The PDK used here is ASAP7 with modified .lib files: the timing, capacitance and power values were changed, while the .lef, .gds and wire RC files are unchanged. All results below are for the modified .lib, and differ from what the original PDK gives.

$ cat config.mk
export PLATFORM = asap7
export DESIGN_NAME = retire_trace_tx
export DESIGN_NICKNAME = d
export VERILOG_FILES = /design/src/rtl/retire_trace_tx_pkg.sv /design/src/rtl/retire_trace_tx_gen_fifo.sv /design/src/rtl/retire_trace_tx.sv
export SDC_FILE = /design/constraint.sdc
export NUM_CORES = 1
export LEC_CHECK = 0
export BUFFER_PORTS_ARGS = -buffer_cell BUFx2_ASAP7_75t_R
export CORE_ASPECT_RATIO = 1.4
export CORE_UTILIZATION = 50
export CORNER = TC
export CTS_BUF_LIST = BUFx8_ASAP7_75t_R
export CTS_CLUSTER_SIZE = 14
export DETAILED_ROUTE_END_ITERATION = 7
export PLACE_DENSITY = 0.79
export SYNTH_ARGS = -nofsm -noshare
export SYNTH_HDL_FRONTEND = slang
export SYNTH_HIERARCHICAL = 1
export SYNTH_MINIMUM_KEEP_SIZE = 0
export SYNTH_SLANG_ARGS = --single-unit
export TC_NLDM_LIB_FILES = /design/modified/asap7sc7p5t_AO_RVT_TT_nldm_211120.lib /design/modified/asap7sc7p5t_INVBUF_RVT_TT_nldm_220122.lib /design/modified/asap7sc7p5t_OA_RVT_TT_nldm_211120.lib /design/modified/asap7sc7p5t_SIMPLE_RVT_TT_nldm_211120.lib /design/modified/asap7sc7p5t_SEQ_RVT_TT_nldm_220123.lib
$ cat constraint.sdc
# times in ps, capacitances in fF
create_clock -name clk -period 1620 [get_ports clk]
set_input_delay 81 -clock clk [delete_from_list [all_inputs] [get_ports clk]]
set_output_delay 81 -clock clk [all_outputs]
set_load 0.5 [all_outputs]
$ cat src/rtl/retire_trace_tx_pkg.sv
`default_nettype none
// ============================================================================
// Module   : retire_trace_tx_pkg
// Purpose  : Shared types for the retire trace transmitter: frame type codes,
//            retire record layout, and the header byte encoder.
// Contents : t_rob_id, t_trace_frame_type, t_trace_rec, make_header()
// Revision : 1.0 - initial release
// ============================================================================
package retire_trace_tx_pkg;

  typedef logic [4:0] t_rob_id;

  typedef enum logic [1:0] {
    FT_RETIRE   = 2'b00,
    FT_OVERFLOW = 2'b01,
    FT_HANG     = 2'b10,
    FT_RSVD     = 2'b11
  } t_trace_frame_type;

  // One buffered retire event; packed so it can sit in a generic FIFO.
  typedef struct packed {
    logic [31:0] pc;
    t_rob_id     robid;
    logic        dst_valid;
    logic [4:0]  dst_reg;
    logic [31:0] dst_data;
    logic        nuke;
  } t_trace_rec;

  // Header byte: [7:6] type, [5] nuke, [4] dst_valid, [3:0] robid low nibble.
  function automatic logic [7:0] make_header(t_trace_frame_type ft, logic nuke,
                                             logic dst_valid, logic [3:0] robid_lo);
    return {ft, nuke, dst_valid, robid_lo};
  endfunction

endpackage
`default_nettype wire

$ cat src/rtl/retire_trace_tx_gen_fifo.sv
`default_nettype none
// ============================================================================
// Module   : gen_fifo
// Purpose  : Generic synchronous FIFO with occupancy count. Head entry is
//            visible on o_pop_data while non-empty (show-ahead).
// Ports    : clk, reset        - clock, synchronous active-high reset
//            i_push/i_push_data - write request and data (ignored when full)
//            i_pop              - advance head (ignored when empty)
//            o_pop_data         - current head entry
//            o_count            - number of stored entries
// Revision : 1.0 - initial release
// ============================================================================
module gen_fifo #(
  parameter int WIDTH = 8,
  parameter int DEPTH = 8
) (
  input  logic                       clk,
  input  logic                       reset,
  input  logic                       i_push,
  input  logic [WIDTH-1:0]           i_push_data,
  input  logic                       i_pop,
  output logic [WIDTH-1:0]           o_pop_data,
  output logic [$clog2(DEPTH+1)-1:0] o_count
);

  localparam int AW = (DEPTH > 1) ? $clog2(DEPTH) : 1;
  localparam int CW = $clog2(DEPTH+1);

  logic [WIDTH-1:0] r_mem [DEPTH];
  logic [AW-1:0]    r_wr_ptr;
  logic [AW-1:0]    r_rd_ptr;
  logic [CW-1:0]    r_count;
  logic             w_do_push;
  logic             w_do_pop;

  assign w_do_push  = i_push && (r_count != CW'(DEPTH));
  assign w_do_pop   = i_pop && (r_count != '0);
  assign o_pop_data = r_mem[r_rd_ptr];
  assign o_count    = r_count;

  always_ff @(posedge clk) begin
    if (w_do_push) begin
      r_mem[r_wr_ptr] <= i_push_data;
    end
  end

  always_ff @(posedge clk) begin
    if (reset) begin
      r_wr_ptr <= '0;
      r_rd_ptr <= '0;
      r_count  <= '0;
    end else begin
      if (w_do_push) r_wr_ptr <= r_wr_ptr + 1'b1;
      if (w_do_pop)  r_rd_ptr <= r_rd_ptr + 1'b1;
      case ({w_do_push, w_do_pop})
        2'b10:   r_count <= r_count + 1'b1;
        2'b01:   r_count <= r_count - 1'b1;
        default: r_count <= r_count;
      endcase
    end
  end

endmodule
`default_nettype wire

$ cat src/rtl/retire_trace_tx.sv
`default_nettype none
// ============================================================================
// Module   : retire_trace_tx
// Purpose  : Buffers retired-instruction records and serialises them as byte
//            frames on a valid/ready trace port. Also emits overflow frames
//            (dropped record count) and hang frames (watchdog on retires).
// Ports    : clk, reset            - clock, synchronous active-high reset
//            retire_*              - one retire event per cycle when valid
//            trace_valid/data/last - output byte stream, trace_ready = sink
//            drop_total            - saturating dropped-record count
// Revision : 1.0 - initial release
// ============================================================================
module retire_trace_tx
  import retire_trace_tx_pkg::*;
#(
  parameter int FIFO_DEPTH   = 8,
  parameter int HANG_TIMEOUT = 40
) (
  input  logic        clk,
  input  logic        reset,
  input  logic        retire_valid,
  input  logic [31:0] retire_pc,
  input  t_rob_id     retire_robid,
  input  logic        retire_dst_valid,
  input  logic [4:0]  retire_dst_reg,
  input  logic [31:0] retire_dst_data,
  input  logic        retire_nuke,
  output logic        trace_valid,
  output logic [7:0]  trace_data,
  output logic        trace_last,
  input  logic        trace_ready,
  output logic [15:0] drop_total
);

  localparam int CW  = $clog2(FIFO_DEPTH+1);
  localparam int WDW = $clog2(HANG_TIMEOUT+1);
  localparam int RW  = $bits(t_trace_rec);

  localparam logic [2:0] S_IDLE  = 3'd0;
  localparam logic [2:0] S_HDR   = 3'd1;
  localparam logic [2:0] S_PC    = 3'd2;
  localparam logic [2:0] S_DREG  = 3'd3;
  localparam logic [2:0] S_DDATA = 3'd4;
  localparam logic [2:0] S_OVF   = 3'd5;

  logic [2:0]        r_state;
  logic [1:0]        r_idx;
  t_trace_frame_type r_ftype;
  logic [7:0]        r_pend;
  logic [7:0]        r_ovf_snap;
  logic [15:0]       r_drop_total;
  logic [WDW-1:0]    r_wd;
  logic              r_hang_pending;

  t_trace_rec        w_push_rec;
  t_trace_rec        w_head;
  logic [RW-1:0]     w_head_bits;
  logic [CW-1:0]     w_count;
  logic              w_push;
  logic              w_drop;
  logic              w_xfer;
  logic              w_last;
  logic              w_pop;
  logic [7:0]        w_data;
  logic [7:0]        w_pend_inc;
  logic              w_unused;

  assign w_push_rec = '{pc: retire_pc, robid: retire_robid, dst_valid: retire_dst_valid,
                        dst_reg: retire_dst_reg, dst_data: retire_dst_data,
                        nuke: retire_nuke};

  // Occupancy is the registered count: a pop in the same cycle does not make
  // room. Any outstanding drop count blocks pushes until it has been reported.
  assign w_push = retire_valid && (w_count < CW'(FIFO_DEPTH)) && (r_pend == 8'd0);
  assign w_drop = retire_valid && !w_push;
  assign w_xfer = trace_valid && trace_ready;
  assign w_pop  = w_xfer && w_last && ((r_state == S_PC) || (r_state == S_DDATA));
  assign w_head = t_trace_rec'(w_head_bits);
  assign w_unused = w_head.robid[4];

  gen_fifo #(
    .WIDTH (RW),
    .DEPTH (FIFO_DEPTH)
  ) u_fifo (
    .clk         (clk),
    .reset       (reset),
    .i_push      (w_push),
    .i_push_data (w_push_rec),
    .i_pop       (w_pop),
    .o_pop_data  (w_head_bits),
    .o_count     (w_count)
  );

  always_comb begin
    w_data = 8'h00;
    w_last = 1'b0;
    case (r_state)
      S_HDR: begin
        if (r_ftype == FT_RETIRE)
          w_data = make_header(FT_RETIRE, w_head.nuke, w_head.dst_valid, w_head.robid[3:0]);
        else
          w_data = make_header(r_ftype, 1'b0, 1'b0, 4'h0);
        w_last = (r_ftype == FT_HANG);
      end
      S_PC: begin
        w_data = 8'(w_head.pc >> {r_idx, 3'b000});
        w_last = (r_idx == 2'd3) && !w_head.dst_valid;
      end
      S_DREG: w_data = {3'b000, w_head.dst_reg};
      S_DDATA: begin
        w_data = 8'(w_head.dst_data >> {r_idx, 3'b000});
        w_last = (r_idx == 2'd3);
      end
      S_OVF: begin
        w_data = r_ovf_snap;
        w_last = 1'b1;
      end
      default: ;
    endcase
  end

  assign trace_valid = (r_state != S_IDLE);
  assign trace_data  = w_data;
  assign trace_last  = w_last;
  assign drop_total  = r_drop_total;

  // Frame sequencer
  always_ff @(posedge clk) begin
    if (reset) begin
      r_state    <= S_IDLE;
      r_idx      <= 2'd0;
      r_ftype    <= FT_RETIRE;
      r_ovf_snap <= 8'd0;
    end else begin
      case (r_state)
        S_IDLE: begin
          r_idx <= 2'd0;
          if (w_count != '0) begin
            r_state <= S_HDR;
            r_ftype <= FT_RETIRE;
          end else if (r_pend != 8'd0) begin
            // Freeze the count so the byte cannot change while stalled.
            r_state    <= S_HDR;
            r_ftype    <= FT_OVERFLOW;
            r_ovf_snap <= r_pend;
          end else if (r_hang_pending) begin
            r_state <= S_HDR;
            r_ftype <= FT_HANG;
          end
        end
        S_HDR: if (w_xfer) begin
          r_idx <= 2'd0;
          case (r_ftype)
            FT_RETIRE:   r_state <= S_PC;
            FT_OVERFLOW: r_state <= S_OVF;
            default:     r_state <= S_IDLE;
          endcase
        end
        S_PC: if (w_xfer) begin
          r_idx <= r_idx + 2'd1;
          if (r_idx == 2'd3) r_state <= w_head.dst_valid ? S_DREG : S_IDLE;
        end
        S_DREG: if (w_xfer) begin
          r_idx   <= 2'd0;
          r_state <= S_DDATA;
        end
        S_DDATA: if (w_xfer) begin
          r_idx <= r_idx + 2'd1;
          if (r_idx == 2'd3) r_state <= S_IDLE;
        end
        S_OVF: if (w_xfer) r_state <= S_IDLE;
        default: r_state <= S_IDLE;
      endcase
    end
  end

  assign w_pend_inc = (w_drop && (r_pend != 8'hFF)) ? r_pend + 8'd1 : r_pend;

  // Drop accounting. On the count-byte transfer only the drops already
  // reported are removed; anything that arrived after the snapshot stays.
  always_ff @(posedge clk) begin
    if (reset) begin
      r_pend       <= 8'd0;
      r_drop_total <= 16'd0;
    end else begin
      if ((r_state == S_OVF) && w_xfer)
        r_pend <= (r_pend - r_ovf_snap) + {7'd0, w_drop};
      else
        r_pend <= w_pend_inc;
      if (w_drop && (r_drop_total != 16'hFFFF))
        r_drop_total <= r_drop_total + 16'd1;
    end
  end

  // Watchdog: counter parks at the timeout so the hang fires only once per
  // idle period; a retire re-arms it.
  always_ff @(posedge clk) begin
    if (reset) begin
      r_wd           <= '0;
      r_hang_pending <= 1'b0;
    end else begin
      if ((r_state == S_HDR) && (r_ftype == FT_HANG) && w_xfer)
        r_hang_pending <= 1'b0;
      if (retire_valid) begin
        r_wd <= '0;
      end else if (r_wd != WDW'(HANG_TIMEOUT)) begin
        r_wd <= r_wd + 1'b1;
        if (r_wd == WDW'(HANG_TIMEOUT - 1)) r_hang_pending <= 1'b1;
      end
    end
  end

endmodule
`default_nettype wire

$ cat asap7_excerpts/config.mk
# Some lines of asap7/config.mk
# The design's config.mk overrides what is set with ?=.
export DONT_USE_CELLS          = *x1p*_ASAP7* *xp*_ASAP7*
export DONT_USE_CELLS          += SDF* ICG*
export IO_PLACER_H             ?= M4
export IO_PLACER_V             ?= M5
export PLACE_DENSITY ?= 0.60
export MIN_ROUTING_LAYER       ?= M2
export MIN_CLK_ROUTING_LAYER   ?= M4
export MAX_ROUTING_LAYER       ?= M7
$ cat asap7_excerpts/tech.lef
# Some lines of asap7/lef/asap7_tech_1x_201209.lef
LAYER M2
  TYPE ROUTING ;
  DIRECTION HORIZONTAL ;
  WIDTH 0.018 ;
  PITCH 0.045 0.036 ;
END M2
LAYER M3
  TYPE ROUTING ;
  DIRECTION VERTICAL ;
  PITCH 0.036 ;
  WIDTH 0.018 ;
END M3
LAYER M4
  TYPE ROUTING ;
  DIRECTION HORIZONTAL ;
  PITCH 0.048 ;
  WIDTH 0.024 ;
END M4
LAYER M5
  TYPE ROUTING ;
  DIRECTION VERTICAL ;
  PITCH 0.048 ;
  WIDTH 0.024 ;
END M5
LAYER M6
  TYPE ROUTING ;
  DIRECTION HORIZONTAL ;
  PITCH 0.064 ;
  WIDTH 0.032 ;
END M6
LAYER M7
  TYPE ROUTING ;
  DIRECTION VERTICAL ;
  PITCH 0.064 ;
  WIDTH 0.032 ;
  TYPE ROUTING ;
  DIRECTION VERTICAL ;
END M7
# Some lines of asap7/lef/asap7sc7p5t_28_R_1x_220121a.lef
SITE asap7sc7p5t
  CLASS CORE ;
  SIZE 0.054 BY 0.270 ;
END asap7sc7p5t
$ cat asap7_excerpts/setRC.tcl
# Some lines of asap7/setRC.tcl
# Resistance in kohm and capacitance in fF, per um of wire. Final timing uses extracted values instead.
set_layer_rc -layer M2 -resistance 4.62311E-02 -capacitance 1.84542E-01
set_layer_rc -layer M3 -resistance 3.63251E-02 -capacitance 1.53955E-01
set_layer_rc -layer M4 -resistance 2.03083E-02 -capacitance 1.89434E-01
set_layer_rc -layer M5 -resistance 1.93005E-02 -capacitance 1.71593E-01
set_layer_rc -layer M6 -resistance 1.18619E-02 -capacitance 1.76146E-01
set_layer_rc -layer M7 -resistance 1.25311E-02 -capacitance 1.47030E-01
set_wire_rc -signal -resistance 3.23151E-02 -capacitance 1.73323E-01
set_wire_rc -clock -resistance 5.13971E-02 -capacitance 1.44549E-01
$ cat asap7_excerpts/modified/cells.lib
/* Modified .lib (not the original ASAP7 values) */
/* Excerpt of the modified library that the flow read. It holds, for a selection of cell families,
   the type with the most instances after synthesis. It also covers part of the worst setup path
   after synthesis. Delay tables are given for some arcs of that path, cut to the rows and columns
   near its slews and loads. Where several tables fit an arc's edges, the slowest sets its delay;
   tables that set no delay on this path are left out. The other tables are samples, cut to their
   first index points. Units and nominal conditions, the same in each file, are given once.
   Everything else is left out. */
/* /design/modified/asap7sc7p5t_AO_RVT_TT_nldm_211120.lib (modified) */
library (asap7sc7p5t_AO_RVT_TT_nldm_211120) {
  delay_model : table_lookup;
  capacitive_load_unit (1,ff);
  leakage_power_unit : "1pW";
  time_unit : "1ps";
  voltage_unit : "1V";
  nom_voltage : 0.7;
  lu_table_template (delay_template_7x7_x1) {
    variable_1 : input_net_transition;
    variable_2 : total_output_net_capacitance;
  }
  power_lut_template (power_template_7x7_x1) {
    variable_1 : input_transition_time;
    variable_2 : total_output_net_capacitance;
  }
  cell (AO21x1_ASAP7_75t_R) {
    area : 0.08748;
    leakage_power () {
      value : 92.2131;
    }
    pin (Y) {
      direction : output;
      function : "(A1 * A2) + (B)";
      max_capacitance : 46.08;
      timing () {
        related_pin : "A1";
        timing_sense : positive_unate;
        timing_type : combinational;
        cell_fall (delay_template_7x7_x1) {
          index_1 ("10, 20, 40");
          index_2 ("0.72, 1.44");
          values ( \
            "28.1541, 32.1996", \
            "32.4883, 36.5181", \
            "39.7931, 43.9601" \
          );
        }
      }
      internal_power () {
        related_pin : "B";
        when : "(!A1 * !A2)";
        rise_power (power_template_7x7_x1) {
          index_1 ("5, 10");
          index_2 ("0.72, 1.44");
          values ( \
            "0.0798469, 0.0830495", \
            "0.0765605, 0.0795822" \
          );
        }
      }
    }
    pin (A1) {
      direction : input;
      capacitance : 0.572706;
      rise_capacitance : 0.572706;
      fall_capacitance : 0.563903;
    }
    pin (A2) {
      direction : input;
      capacitance : 0.587121;
      rise_capacitance : 0.587121;
      fall_capacitance : 0.586698;
    }
    pin (B) {
      direction : input;
      capacitance : 0.587859;
      rise_capacitance : 0.581445;
      fall_capacitance : 0.587859;
    }
  }
}
/* /design/modified/asap7sc7p5t_INVBUF_RVT_TT_nldm_220122.lib (modified) */
library (asap7sc7p5t_INVBUF_RVT_TT_nldm_211120) {
  lu_table_template (delay_template_7x7_x1) {
    variable_1 : input_net_transition;
    variable_2 : total_output_net_capacitance;
  }
  cell (BUFx2_ASAP7_75t_R) {
    area : 0.0729;
    leakage_power () {
      value : 163.711;
    }
    pin (Y) {
      direction : output;
      function : "A";
      max_capacitance : 92.16;
      timing () {
        related_pin : "A";
        timing_sense : positive_unate;
        timing_type : combinational;
        cell_fall (delay_template_7x7_x1) {
          index_1 ("10, 20, 40");
          index_2 ("1.44, 2.88, 5.76");
          values ( \
            "20.3558, 23.4569, 28.773", \
            "24.0726, 27.0873, 32.3357", \
            "30.574, 33.7558, 39.0928" \
          );
        }
      }
    }
    pin (A) {
      direction : input;
      capacitance : 0.65182;
      rise_capacitance : 0.65182;
      fall_capacitance : 0.651761;
    }
  }
  cell (INVx1_ASAP7_75t_R) {
    area : 0.04374;
    leakage_power () {
      value : 53.7167;
    }
    pin (Y) {
      direction : output;
      function : "!A";
      max_capacitance : 46.08;
      timing () {
        related_pin : "A";
        timing_sense : negative_unate;
        timing_type : combinational;
        cell_fall (delay_template_7x7_x1) {
          index_1 ("10, 20, 40, 80");
          index_2 ("0.72, 1.44");
          values ( \
            "9.40988, 12.3947", \
            "12.3294, 16.3166", \
            "16.1882, 21.7436", \
            "21.1762, 28.9358" \
          );
        }
      }
    }
    pin (A) {
      direction : input;
      capacitance : 0.570334;
      rise_capacitance : 0.570334;
      fall_capacitance : 0.570075;
    }
  }
}
/* /design/modified/asap7sc7p5t_OA_RVT_TT_nldm_211120.lib (modified) */
library (asap7sc7p5t_OA_RVT_TT_nldm_211120) {
  lu_table_template (delay_template_7x7_x1) {
    variable_1 : input_net_transition;
    variable_2 : total_output_net_capacitance;
  }
  power_lut_template (power_template_7x7_x1) {
    variable_1 : input_transition_time;
    variable_2 : total_output_net_capacitance;
  }
  cell (OA211x2_ASAP7_75t_R) {
    area : 0.11664;
    leakage_power () {
      value : 118.834;
    }
    pin (Y) {
      direction : output;
      function : "(A1 * B * C) + (A2 * B * C)";
      max_capacitance : 92.16;
      internal_power () {
        related_pin : "C";
        when : "(!A1 * A2 * B)";
        rise_power (power_template_7x7_x1) {
          index_1 ("5, 10");
          index_2 ("1.44, 2.88, 5.76");
          values ( \
            "0.14961, 0.154524, 0.160803", \
            "0.148043, 0.153068, 0.159778" \
          );
        }
      }
    }
    pin (A1) {
      direction : input;
      capacitance : 0.517378;
      rise_capacitance : 0.51211;
      fall_capacitance : 0.517378;
    }
    pin (A2) {
      direction : input;
      capacitance : 0.547922;
      rise_capacitance : 0.54765;
      fall_capacitance : 0.547922;
    }
    pin (B) {
      direction : input;
      capacitance : 0.417441;
      rise_capacitance : 0.417441;
      fall_capacitance : 0.410802;
    }
    pin (C) {
      direction : input;
      capacitance : 0.428721;
      rise_capacitance : 0.428721;
      fall_capacitance : 0.419607;
    }
  }
  cell (OAI21x1_ASAP7_75t_R) {
    area : 0.11664;
    pin (Y) {
      direction : output;
      function : "(!A1 * !A2) + (!B)";
      max_capacitance : 46.08;
      timing () {
        related_pin : "A2";
        timing_sense : negative_unate;
        timing_type : combinational;
        cell_rise (delay_template_7x7_x1) {
          index_1 ("20, 40");
          index_2 ("0.72, 1.44");
          values ( \
            "22.6533, 27.5339", \
            "28.4334, 34.259" \
          );
        }
      }
    }
    pin (A1) {
      direction : input;
      capacitance : 1.17914;
      rise_capacitance : 1.17914;
      fall_capacitance : 1.16287;
    }
    pin (A2) {
      direction : input;
      capacitance : 1.00965;
      rise_capacitance : 1.00965;
      fall_capacitance : 1.00957;
    }
    pin (B) {
      direction : input;
      capacitance : 1.32573;
      rise_capacitance : 1.32346;
      fall_capacitance : 1.32573;
    }
  }
}
/* /design/modified/asap7sc7p5t_SIMPLE_RVT_TT_nldm_211120.lib (modified) */
library (asap7sc7p5t_SIMPLE_RVT_TT_nldm_211120) {
  lu_table_template (delay_template_7x7_x1) {
    variable_1 : input_net_transition;
    variable_2 : total_output_net_capacitance;
  }
  cell (AND3x1_ASAP7_75t_R) {
    area : 0.08748;
    leakage_power () {
      value : 71.5396;
    }
    pin (Y) {
      direction : output;
      function : "(A * B * C)";
      max_capacitance : 46.08;
      timing () {
        related_pin : "A";
        timing_sense : positive_unate;
        timing_type : combinational;
        cell_rise (delay_template_7x7_x1) {
          index_1 ("5, 10, 20");
          index_2 ("0.72, 1.44");
          values ( \
            "24.3126, 28.511", \
            "25.7509, 30.0019", \
            "28.9323, 33.061" \
          );
        }
      }
    }
    pin (A) {
      direction : input;
      capacitance : 0.518984;
      rise_capacitance : 0.51841;
      fall_capacitance : 0.518984;
    }
    pin (B) {
      direction : input;
      capacitance : 0.486653;
      rise_capacitance : 0.486653;
      fall_capacitance : 0.476169;
    }
    pin (C) {
      direction : input;
      capacitance : 0.486015;
      rise_capacitance : 0.486015;
      fall_capacitance : 0.474564;
    }
  }
  cell (FAx1_ASAP7_75t_R) {
    area : 0.20412;
    leakage_power () {
      value : 260.992;
    }
    pin (CON) {
      direction : output;
      function : "(!A * !B) + (!A * !CI) + (!B * !CI)";
      max_capacitance : 46.08;
      timing () {
        related_pin : "CI";
        timing_sense : negative_unate;
        timing_type : combinational;
        when : "(!A * B)";
        cell_rise (delay_template_7x7_x1) {
          index_1 ("10, 20, 40");
          index_2 ("0.72, 1.44");
          values ( \
            "24.2875, 31.3119", \
            "27.9393, 35.0692", \
            "35.6741, 43.0565" \
          );
        }
      }
    }
    pin (SN) {
      direction : output;
      function : "(A * B * !CI) + (A * !B * CI) + (!A * B * CI) + (!A * !B * !CI)";
      max_capacitance : 46.08;
    }
    pin (A) {
      direction : input;
      capacitance : 2.24716;
      rise_capacitance : 2.24265;
      fall_capacitance : 2.24716;
    }
    pin (B) {
      direction : input;
      capacitance : 2.45595;
      rise_capacitance : 2.45491;
      fall_capacitance : 2.45595;
    }
    pin (CI) {
      direction : input;
      capacitance : 1.83819;
      rise_capacitance : 1.83553;
      fall_capacitance : 1.83819;
    }
  }
  cell (NAND2x1_ASAP7_75t_R) {
    area : 0.08748;
    leakage_power () {
      value : 115.869;
    }
    pin (Y) {
      direction : output;
      function : "(!A) + (!B)";
      max_capacitance : 46.08;
      timing () {
        related_pin : "A";
        timing_sense : negative_unate;
        timing_type : combinational;
        cell_rise (delay_template_7x7_x1) {
          index_1 ("5, 10, 20");
          index_2 ("0.72, 1.44");
          values ( \
            "10.896, 14.0084", \
            "12.6971, 15.9117", \
            "16.5382, 19.6922" \
          );
        }
      }
    }
    pin (A) {
      direction : input;
      capacitance : 1.0694;
      rise_capacitance : 1.0694;
      fall_capacitance : 1.03029;
    }
    pin (B) {
      direction : input;
      capacitance : 1.06956;
      rise_capacitance : 1.06795;
      fall_capacitance : 1.06956;
    }
  }
  cell (NOR2x1_ASAP7_75t_R) {
    area : 0.08748;
    leakage_power () {
      value : 49.2377;
    }
    pin (Y) {
      direction : output;
      function : "(!A * !B)";
      max_capacitance : 46.08;
      timing () {
        related_pin : "A";
        timing_sense : negative_unate;
        timing_type : combinational;
        cell_rise (delay_template_7x7_x1) {
          index_1 ("5, 10");
          index_2 ("0.72, 1.44, 2.88");
          values ( \
            "12.7247, 16.5714, 24.1493", \
            "14.7862, 18.6633, 26.2806" \
          );
        }
      }
    }
    pin (A) {
      direction : input;
      capacitance : 1.12152;
      rise_capacitance : 1.07939;
      fall_capacitance : 1.12152;
    }
    pin (B) {
      direction : input;
      capacitance : 1.13924;
      rise_capacitance : 1.13924;
      fall_capacitance : 1.13648;
    }
  }
  cell (OR3x1_ASAP7_75t_R) {
    area : 0.08748;
    leakage_power () {
      value : 69.1505;
    }
    pin (Y) {
      direction : output;
      function : "(A) + (B) + (C)";
      max_capacitance : 46.08;
      timing () {
        related_pin : "A";
        timing_sense : positive_unate;
        timing_type : combinational;
        cell_rise (delay_template_7x7_x1) {
          index_1 ("5, 10");
          index_2 ("0.72, 1.44");
          values ( \
            "20.0901, 24.7111", \
            "22.6204, 27.2327" \
          );
        }
      }
    }
    pin (A) {
      direction : input;
      capacitance : 0.520528;
      rise_capacitance : 0.520528;
      fall_capacitance : 0.518683;
    }
    pin (B) {
      direction : input;
      capacitance : 0.486695;
      rise_capacitance : 0.476734;
      fall_capacitance : 0.486695;
    }
    pin (C) {
      direction : input;
      capacitance : 0.486946;
      rise_capacitance : 0.476056;
      fall_capacitance : 0.486946;
    }
  }
  cell (XNOR2x2_ASAP7_75t_R) {
    area : 0.16038;
    leakage_power () {
      value : 210.518;
    }
    pin (Y) {
      direction : output;
      function : "(A * B) + (!A * !B)";
      max_capacitance : 92.16;
      timing () {
        related_pin : "A";
        timing_sense : positive_unate;
        timing_type : combinational;
        when : "B";
        cell_rise (delay_template_7x7_x1) {
          index_1 ("5, 10, 20");
          index_2 ("1.44, 2.88");
          values ( \
            "34.6334, 40.4782", \
            "36.4594, 42.3035", \
            "40.015, 45.8397" \
          );
        }
      }
    }
    pin (A) {
      direction : input;
      capacitance : 1.04074;
      rise_capacitance : 1.03618;
      fall_capacitance : 1.04074;
    }
    pin (B) {
      direction : input;
      capacitance : 1.00617;
      rise_capacitance : 1.00617;
      fall_capacitance : 0.894274;
    }
  }
}
/* /design/modified/asap7sc7p5t_SEQ_RVT_TT_nldm_220123.lib (modified) */
library (asap7sc7p5t_SEQ_RVT_TT_nldm_220123) {
  lu_table_template (delay_template_7x7) {
    variable_1 : input_net_transition;
    variable_2 : total_output_net_capacitance;
  }
  power_lut_template (passive_power_template_7x1) {
    variable_1 : input_transition_time;
  }
  cell (DFFHQNx1_ASAP7_75t_R) {
    area : 0.2916;
    leakage_power () {
      value : 268.792;
    }
    pin (QN) {
      direction : output;
      function : "IQN";
      max_capacitance : 46.08;
      timing () {
        related_pin : "CLK";
        timing_sense : non_unate;
        timing_type : rising_edge;
        cell_rise (delay_template_7x7) {
          index_1 ("5, 10, 20");
          index_2 ("0.72, 1.44");
          values ( \
            "67.5153, 74.5322", \
            "70.0003, 77.0252", \
            "74.6922, 81.7191" \
          );
        }
      }
    }
    pin (CLK) {
      direction : input;
      capacitance : 0.526957;
      rise_capacitance : 0.526658;
      fall_capacitance : 0.526957;
      internal_power () {
        when : "(!D * !QN)";
        fall_power (passive_power_template_7x1) {
          index_1 ("5, 10, 20");
          values ( \
            "0.430378, 0.427804, 0.423379" \
          );
        }
      }
    }
    pin (D) {
      direction : input;
      capacitance : 0.620292;
      rise_capacitance : 0.620292;
      fall_capacitance : 0.616834;
    }
    ff (IQN,IQNN) {
      clocked_on : "CLK";
      next_state : "!D";
    }
  }
}
(results with the modified .lib)
# Use of the excerpt's cells after synthesis

Instances and area:

| cell                          | count | area of all instances (sq um) |
|---|---|---|
| AO21x1                        | 717   | 62.723 |
| DFFHQNx1                      | 667   | 194.497 |
| INVx1                         | 295   | 12.903 |
| OA211x2                       | 276   | 32.193 |
| NAND2x1                       | 266   | 23.270 |
| BUFx2                         | 229   | 16.694 |
| OR3x1                         | 108   | 9.448 |
| AND3x1                        | 103   | 9.010 |
| OAI21x1                       | 89    | 10.381 |
| XNOR2x2                       | 18    | 2.887 |
| NOR2x1                        | 12    | 1.050 |
| FAx1                          | 3     | 0.612 |
| types not in the excerpt (35) | 1002  | 113.505 |
| total                         | 3785  | 489.174 |

# Cell delays on the worst setup path before layout

No wires, ideal clock.

Kind: reg2reg
Clock arrival at the launching flip-flop: 0.0 ps

Arcs:

| cell     | pins      | edges        | slew at the input (ps) | fanout | output load (fF) | arc delay (ps) | output arrival (ps) |
|---|---|---|---|---|---|---|---|
| DFFHQNx1 | CLK -> QN | rise -> rise | 0.0                    | 1      | 0.77             | 65.5           | 65.5 |
| BUFx3    | A -> Y    | rise -> rise | 26.5                   | 8      | 5.89             | 29.2           | 94.7 |
| INVx2    | A -> Y    | rise -> fall | 21.9                   | 8      | 5.21             | 21.6           | 116.2 |
| BUFx2    | A -> Y    | fall -> fall | 26.1                   | 10     | 4.47             | 32.0           | 148.3 |
| BUFx3    | A -> Y    | fall -> fall | 19.9                   | 10     | 10.96            | 34.2           | 182.4 |
| BUFx4f   | A -> Y    | fall -> fall | 29.1                   | 10     | 10.10            | 33.1           | 215.5 |
| OAI21x1  | A2 -> Y   | fall -> rise | 22.0                   | 1      | 0.59             | 22.3           | 237.8 |
| AO21x1   | A2 -> Y   | rise -> rise | 35.0                   | 1      | 0.62             | 31.6           | 269.4 |
| OA21x2   | A2 -> Y   | rise -> rise | 14.4                   | 4      | 2.07             | 39.9           | 309.4 |
| INVx1    | A -> Y    | rise -> fall | 24.4                   | 1      | 0.56             | 12.2           | 321.6 |
| AO21x1   | A1 -> Y   | fall -> fall | 12.6                   | 1      | 0.46             | 27.8           | 349.4 |
| AO32x1   | B1 -> Y   | fall -> fall | 11.1                   | 1      | 0.65             | 39.3           | 388.7 |
| BUFx2    | A -> Y    | fall -> fall | 16.1                   | 2      | 0.91             | 21.5           | 410.2 |
| OA211x2  | B -> Y    | fall -> fall | 8.1                    | 7      | 4.52             | 70.2           | 480.3 |
| OA211x2  | C -> Y    | fall -> fall | 41.4                   | 1      | 1.84             | 82.2           | 562.5 |
| FAx1     | CI -> CON | fall -> rise | 27.2                   | 2      | 0.99             | 33.4           | 596.0 |
| INVx1    | A -> Y    | rise -> fall | 54.9                   | 1      | 0.41             | 15.3           | 611.3 |
| OA211x2  | B -> Y    | fall -> fall | 17.5                   | 2      | 1.31             | 62.3           | 673.6 |
| AO22x1   | B1 -> Y   | fall -> fall | 24.5                   | 1      | 0.56             | 40.1           | 713.7 |
| AO21x1   | A1 -> Y   | fall -> fall | 14.6                   | 1      | 0.62             | 29.6           | 743.2 |

Arrival: 743.2 ps
Data required time: 1610.0 ps
Setup slack: 866.8 ps

(results with the modified .lib)
==> impl_metrics.ini <==
[status]
run_status = finished clean

[placement]
hpwl_microns = 5800
io_buffers = 104
routabilityCongestion = 0.559

[drt]
first_iter_violations = 709
m2Wirelength_microns = 3570
drc = 0
dr_total_vias = 33200
vias_per_cell = 8.31
m3WireLength_microns = 5440
drt-total-wl_microns = 10400
first_pass_iters = 4
wl_per_cell_microns = 2.61
ant_nets = 0
route.m4.wl_microns = 1150

[worst_setup_path]
worstPathArrival_ps = 1004
ff2ff_path_depth = 16
required_ps = 1539
worstSetupEndpointType = primary output
critPathKind = flop to primary output
startpoint_type = flop
crit_fanout = 130
reg2reg_to = u_fifo/o_count[2]
rrSetupSlack_ps = 590
critPathSlowestCell = DFFHQNx3
crit_chain = BUFx10 > BUFx6f > OA211x2 > OR3x1 > OA21x2 > AND2x2 > AO21x1 > OR2x2 > OA211x2 > OR3x1 > BUFx2
max_stage_delay_ps = 178

[sta]
tightest_slew_ps = 307
setup_viol = 0
finClkSkew_ps = 7.87
drv_slew = 0
max_freq_mhz = 922
finalCritPeriodShare_pct = 67.0
relSlewSlack_pct = 3.99
fin_crit_ps = 1085
rsz0062_at_grt = false
timing.setup.tns_ps = 0
hold_violations = 0

[die]
rows = 136
initial_core_util_pct = 50.2
die_w_microns = 28.3
fp.dieH_microns = 38.8
ios = 106
die_area_sq_um = 1100
core_region_area_sq_um = 964

[clock_tree]
postCtsSetupRepairBufs = 0
cts_buffers = 68
clock_path_buffers = 3
htree_num_levels = 3
ctsHoldBuffers = 0
cts_sinks = 659
clk_latency_ps = 99
path_clk_slew_ps = 18
cts_tree = built
clock-root-buffer = BUFx8
cts.repair.resized = 0

[global_routing]
grt_pass1_wl_microns = 16000
grt_pass1_vias = 29900
grt_max_degree = 153
grt_use_total_pct = 11.3
grt.overflow.total = 0

[yosys]
synth_warnings = 33
syn_area_per_cell_sq_um = 0.129
synth_nets = 3830
synth_cells = 3747
syn_area_sq_um = 484

[finish]
syn_to_final_growth_pct = 1.50
nNetsFinal = 3695
layout-drive-gt1-share_pct = 22.8
antenna_cells = 0

[min_path]
min_path_type = input pin to flop
whs_endpoint = u_fifo/r_mem[0][56]
min-delay-start = retire_pc[12]
holdPathStages = 2

[job]
cap_violations = 0

[pwr]
power.density_nw_per_um2 = 3670
ir_worst_vdd_mv = 2.01
total_power_mw = 1.80
power_leakage_nw = 430
## sequential cells by signal (all words and copies together), names as in the netlist, named ones only
name,cells
u_fifo/r_mem,600
r_hang_pending,1
r_pend,8
drop_total,16
r_ftype,2
r_wd,6
u_fifo/o_count,4
r_ovf_snap,8
r_idx,2
u_fifo/r_wr_ptr,3
r_state,3
u_fifo/r_rd_ptr,3
## power breakdown
part	total, mW	internal (mW)	switching [mW]
Clock	0.339	0.156	0.183
Sequential	0.725	0.585	0.140
Combinational	0.741	0.339	0.402
Total	1.80	1.08	0.725
## critical path: cells and delay by family, from the launching register on
family	cells	cell delay [ps]
AO/OA/AOI/OAI	4	244
buffers and inverters	3	194
flip-flops	1	178
AND/OR/NAND/NOR	4	173
## area by class of cell
type                            count  area [sq um]
Clock buffer                       89          15.6
Clock inverter                     24          1.40
Fill cell                        4759           472
Inverter                          293          13.0
Tap cell                          341          9.94
Sequential cell                   659           192
Multi-Input combinational cell   2449           247
Timing Repair Buffer              141          11.8
## placed cells by master (no fill, tap or decap), types with 4 or more instances in the layout
cell / n
OAI21x1: 88
AND4x1: 6
XOR2x2: 6
XNOR2x2: 18
AND3x1: 102
AND2x2: 63
OR3x1: 107
INVx1: 307
AOI21x1: 535
BUFx8: 89
BUFx6f: 6
BUFx3: 26
AO32x1: 4
AO21x2: 20
AO21x1: 708
OA211x2: 273
OR4x1: 9
DFFHQNx1: 655
AO222x2: 7
NAND2x1: 263
BUFx10: 5
OA21x2: 94
BUFx2: 104
AOI211x1: 5
NOR2x1: 12
OR2x2: 98
## layer usage
| metal | share of wire (%) | track usage [%] | vias up |
|---|---|---|---|
| M4 | 11 | 2.44 | 193 |
| M6 | 0 | 0 | 0 |
| M5 | 2.6 | 2.40 | 2 |
| M2 | 34 | 25.0 | 18300 |
| M1 | - | - | 12700 |
| M3 | 52 | 24.6 | 2036 |
| M7 | 0 | 0 | - |
## through the flow
step,cell area (sq um),worst slack [ps],std cells,hold slack [ps],util (%)
floorplan,484,868,3747,80.9,-
global placement,474,651,3883,83.9,49.2
detailed placement,474,654,3883,84.8,49.2
CTS,491,595,3996,6.78,51.0
global route,491,544,3996,7.52,51.0
finish,491,535,3996,16.0,51.0
## how the worst max path moves through the flow
stage,cells after the start,end,slack [ps]
after detailed placement,16,u_fifo/o_count[2],654
final,11,trace_data[1],535
after CTS,12,trace_data[5],595
after global placement,16,u_fifo/o_count[2],651
after floorplan,19,u_fifo/o_count[2],868
after global routing,12,trace_data[5],544
No activity file was read; power rests on OpenSTA's default activity.
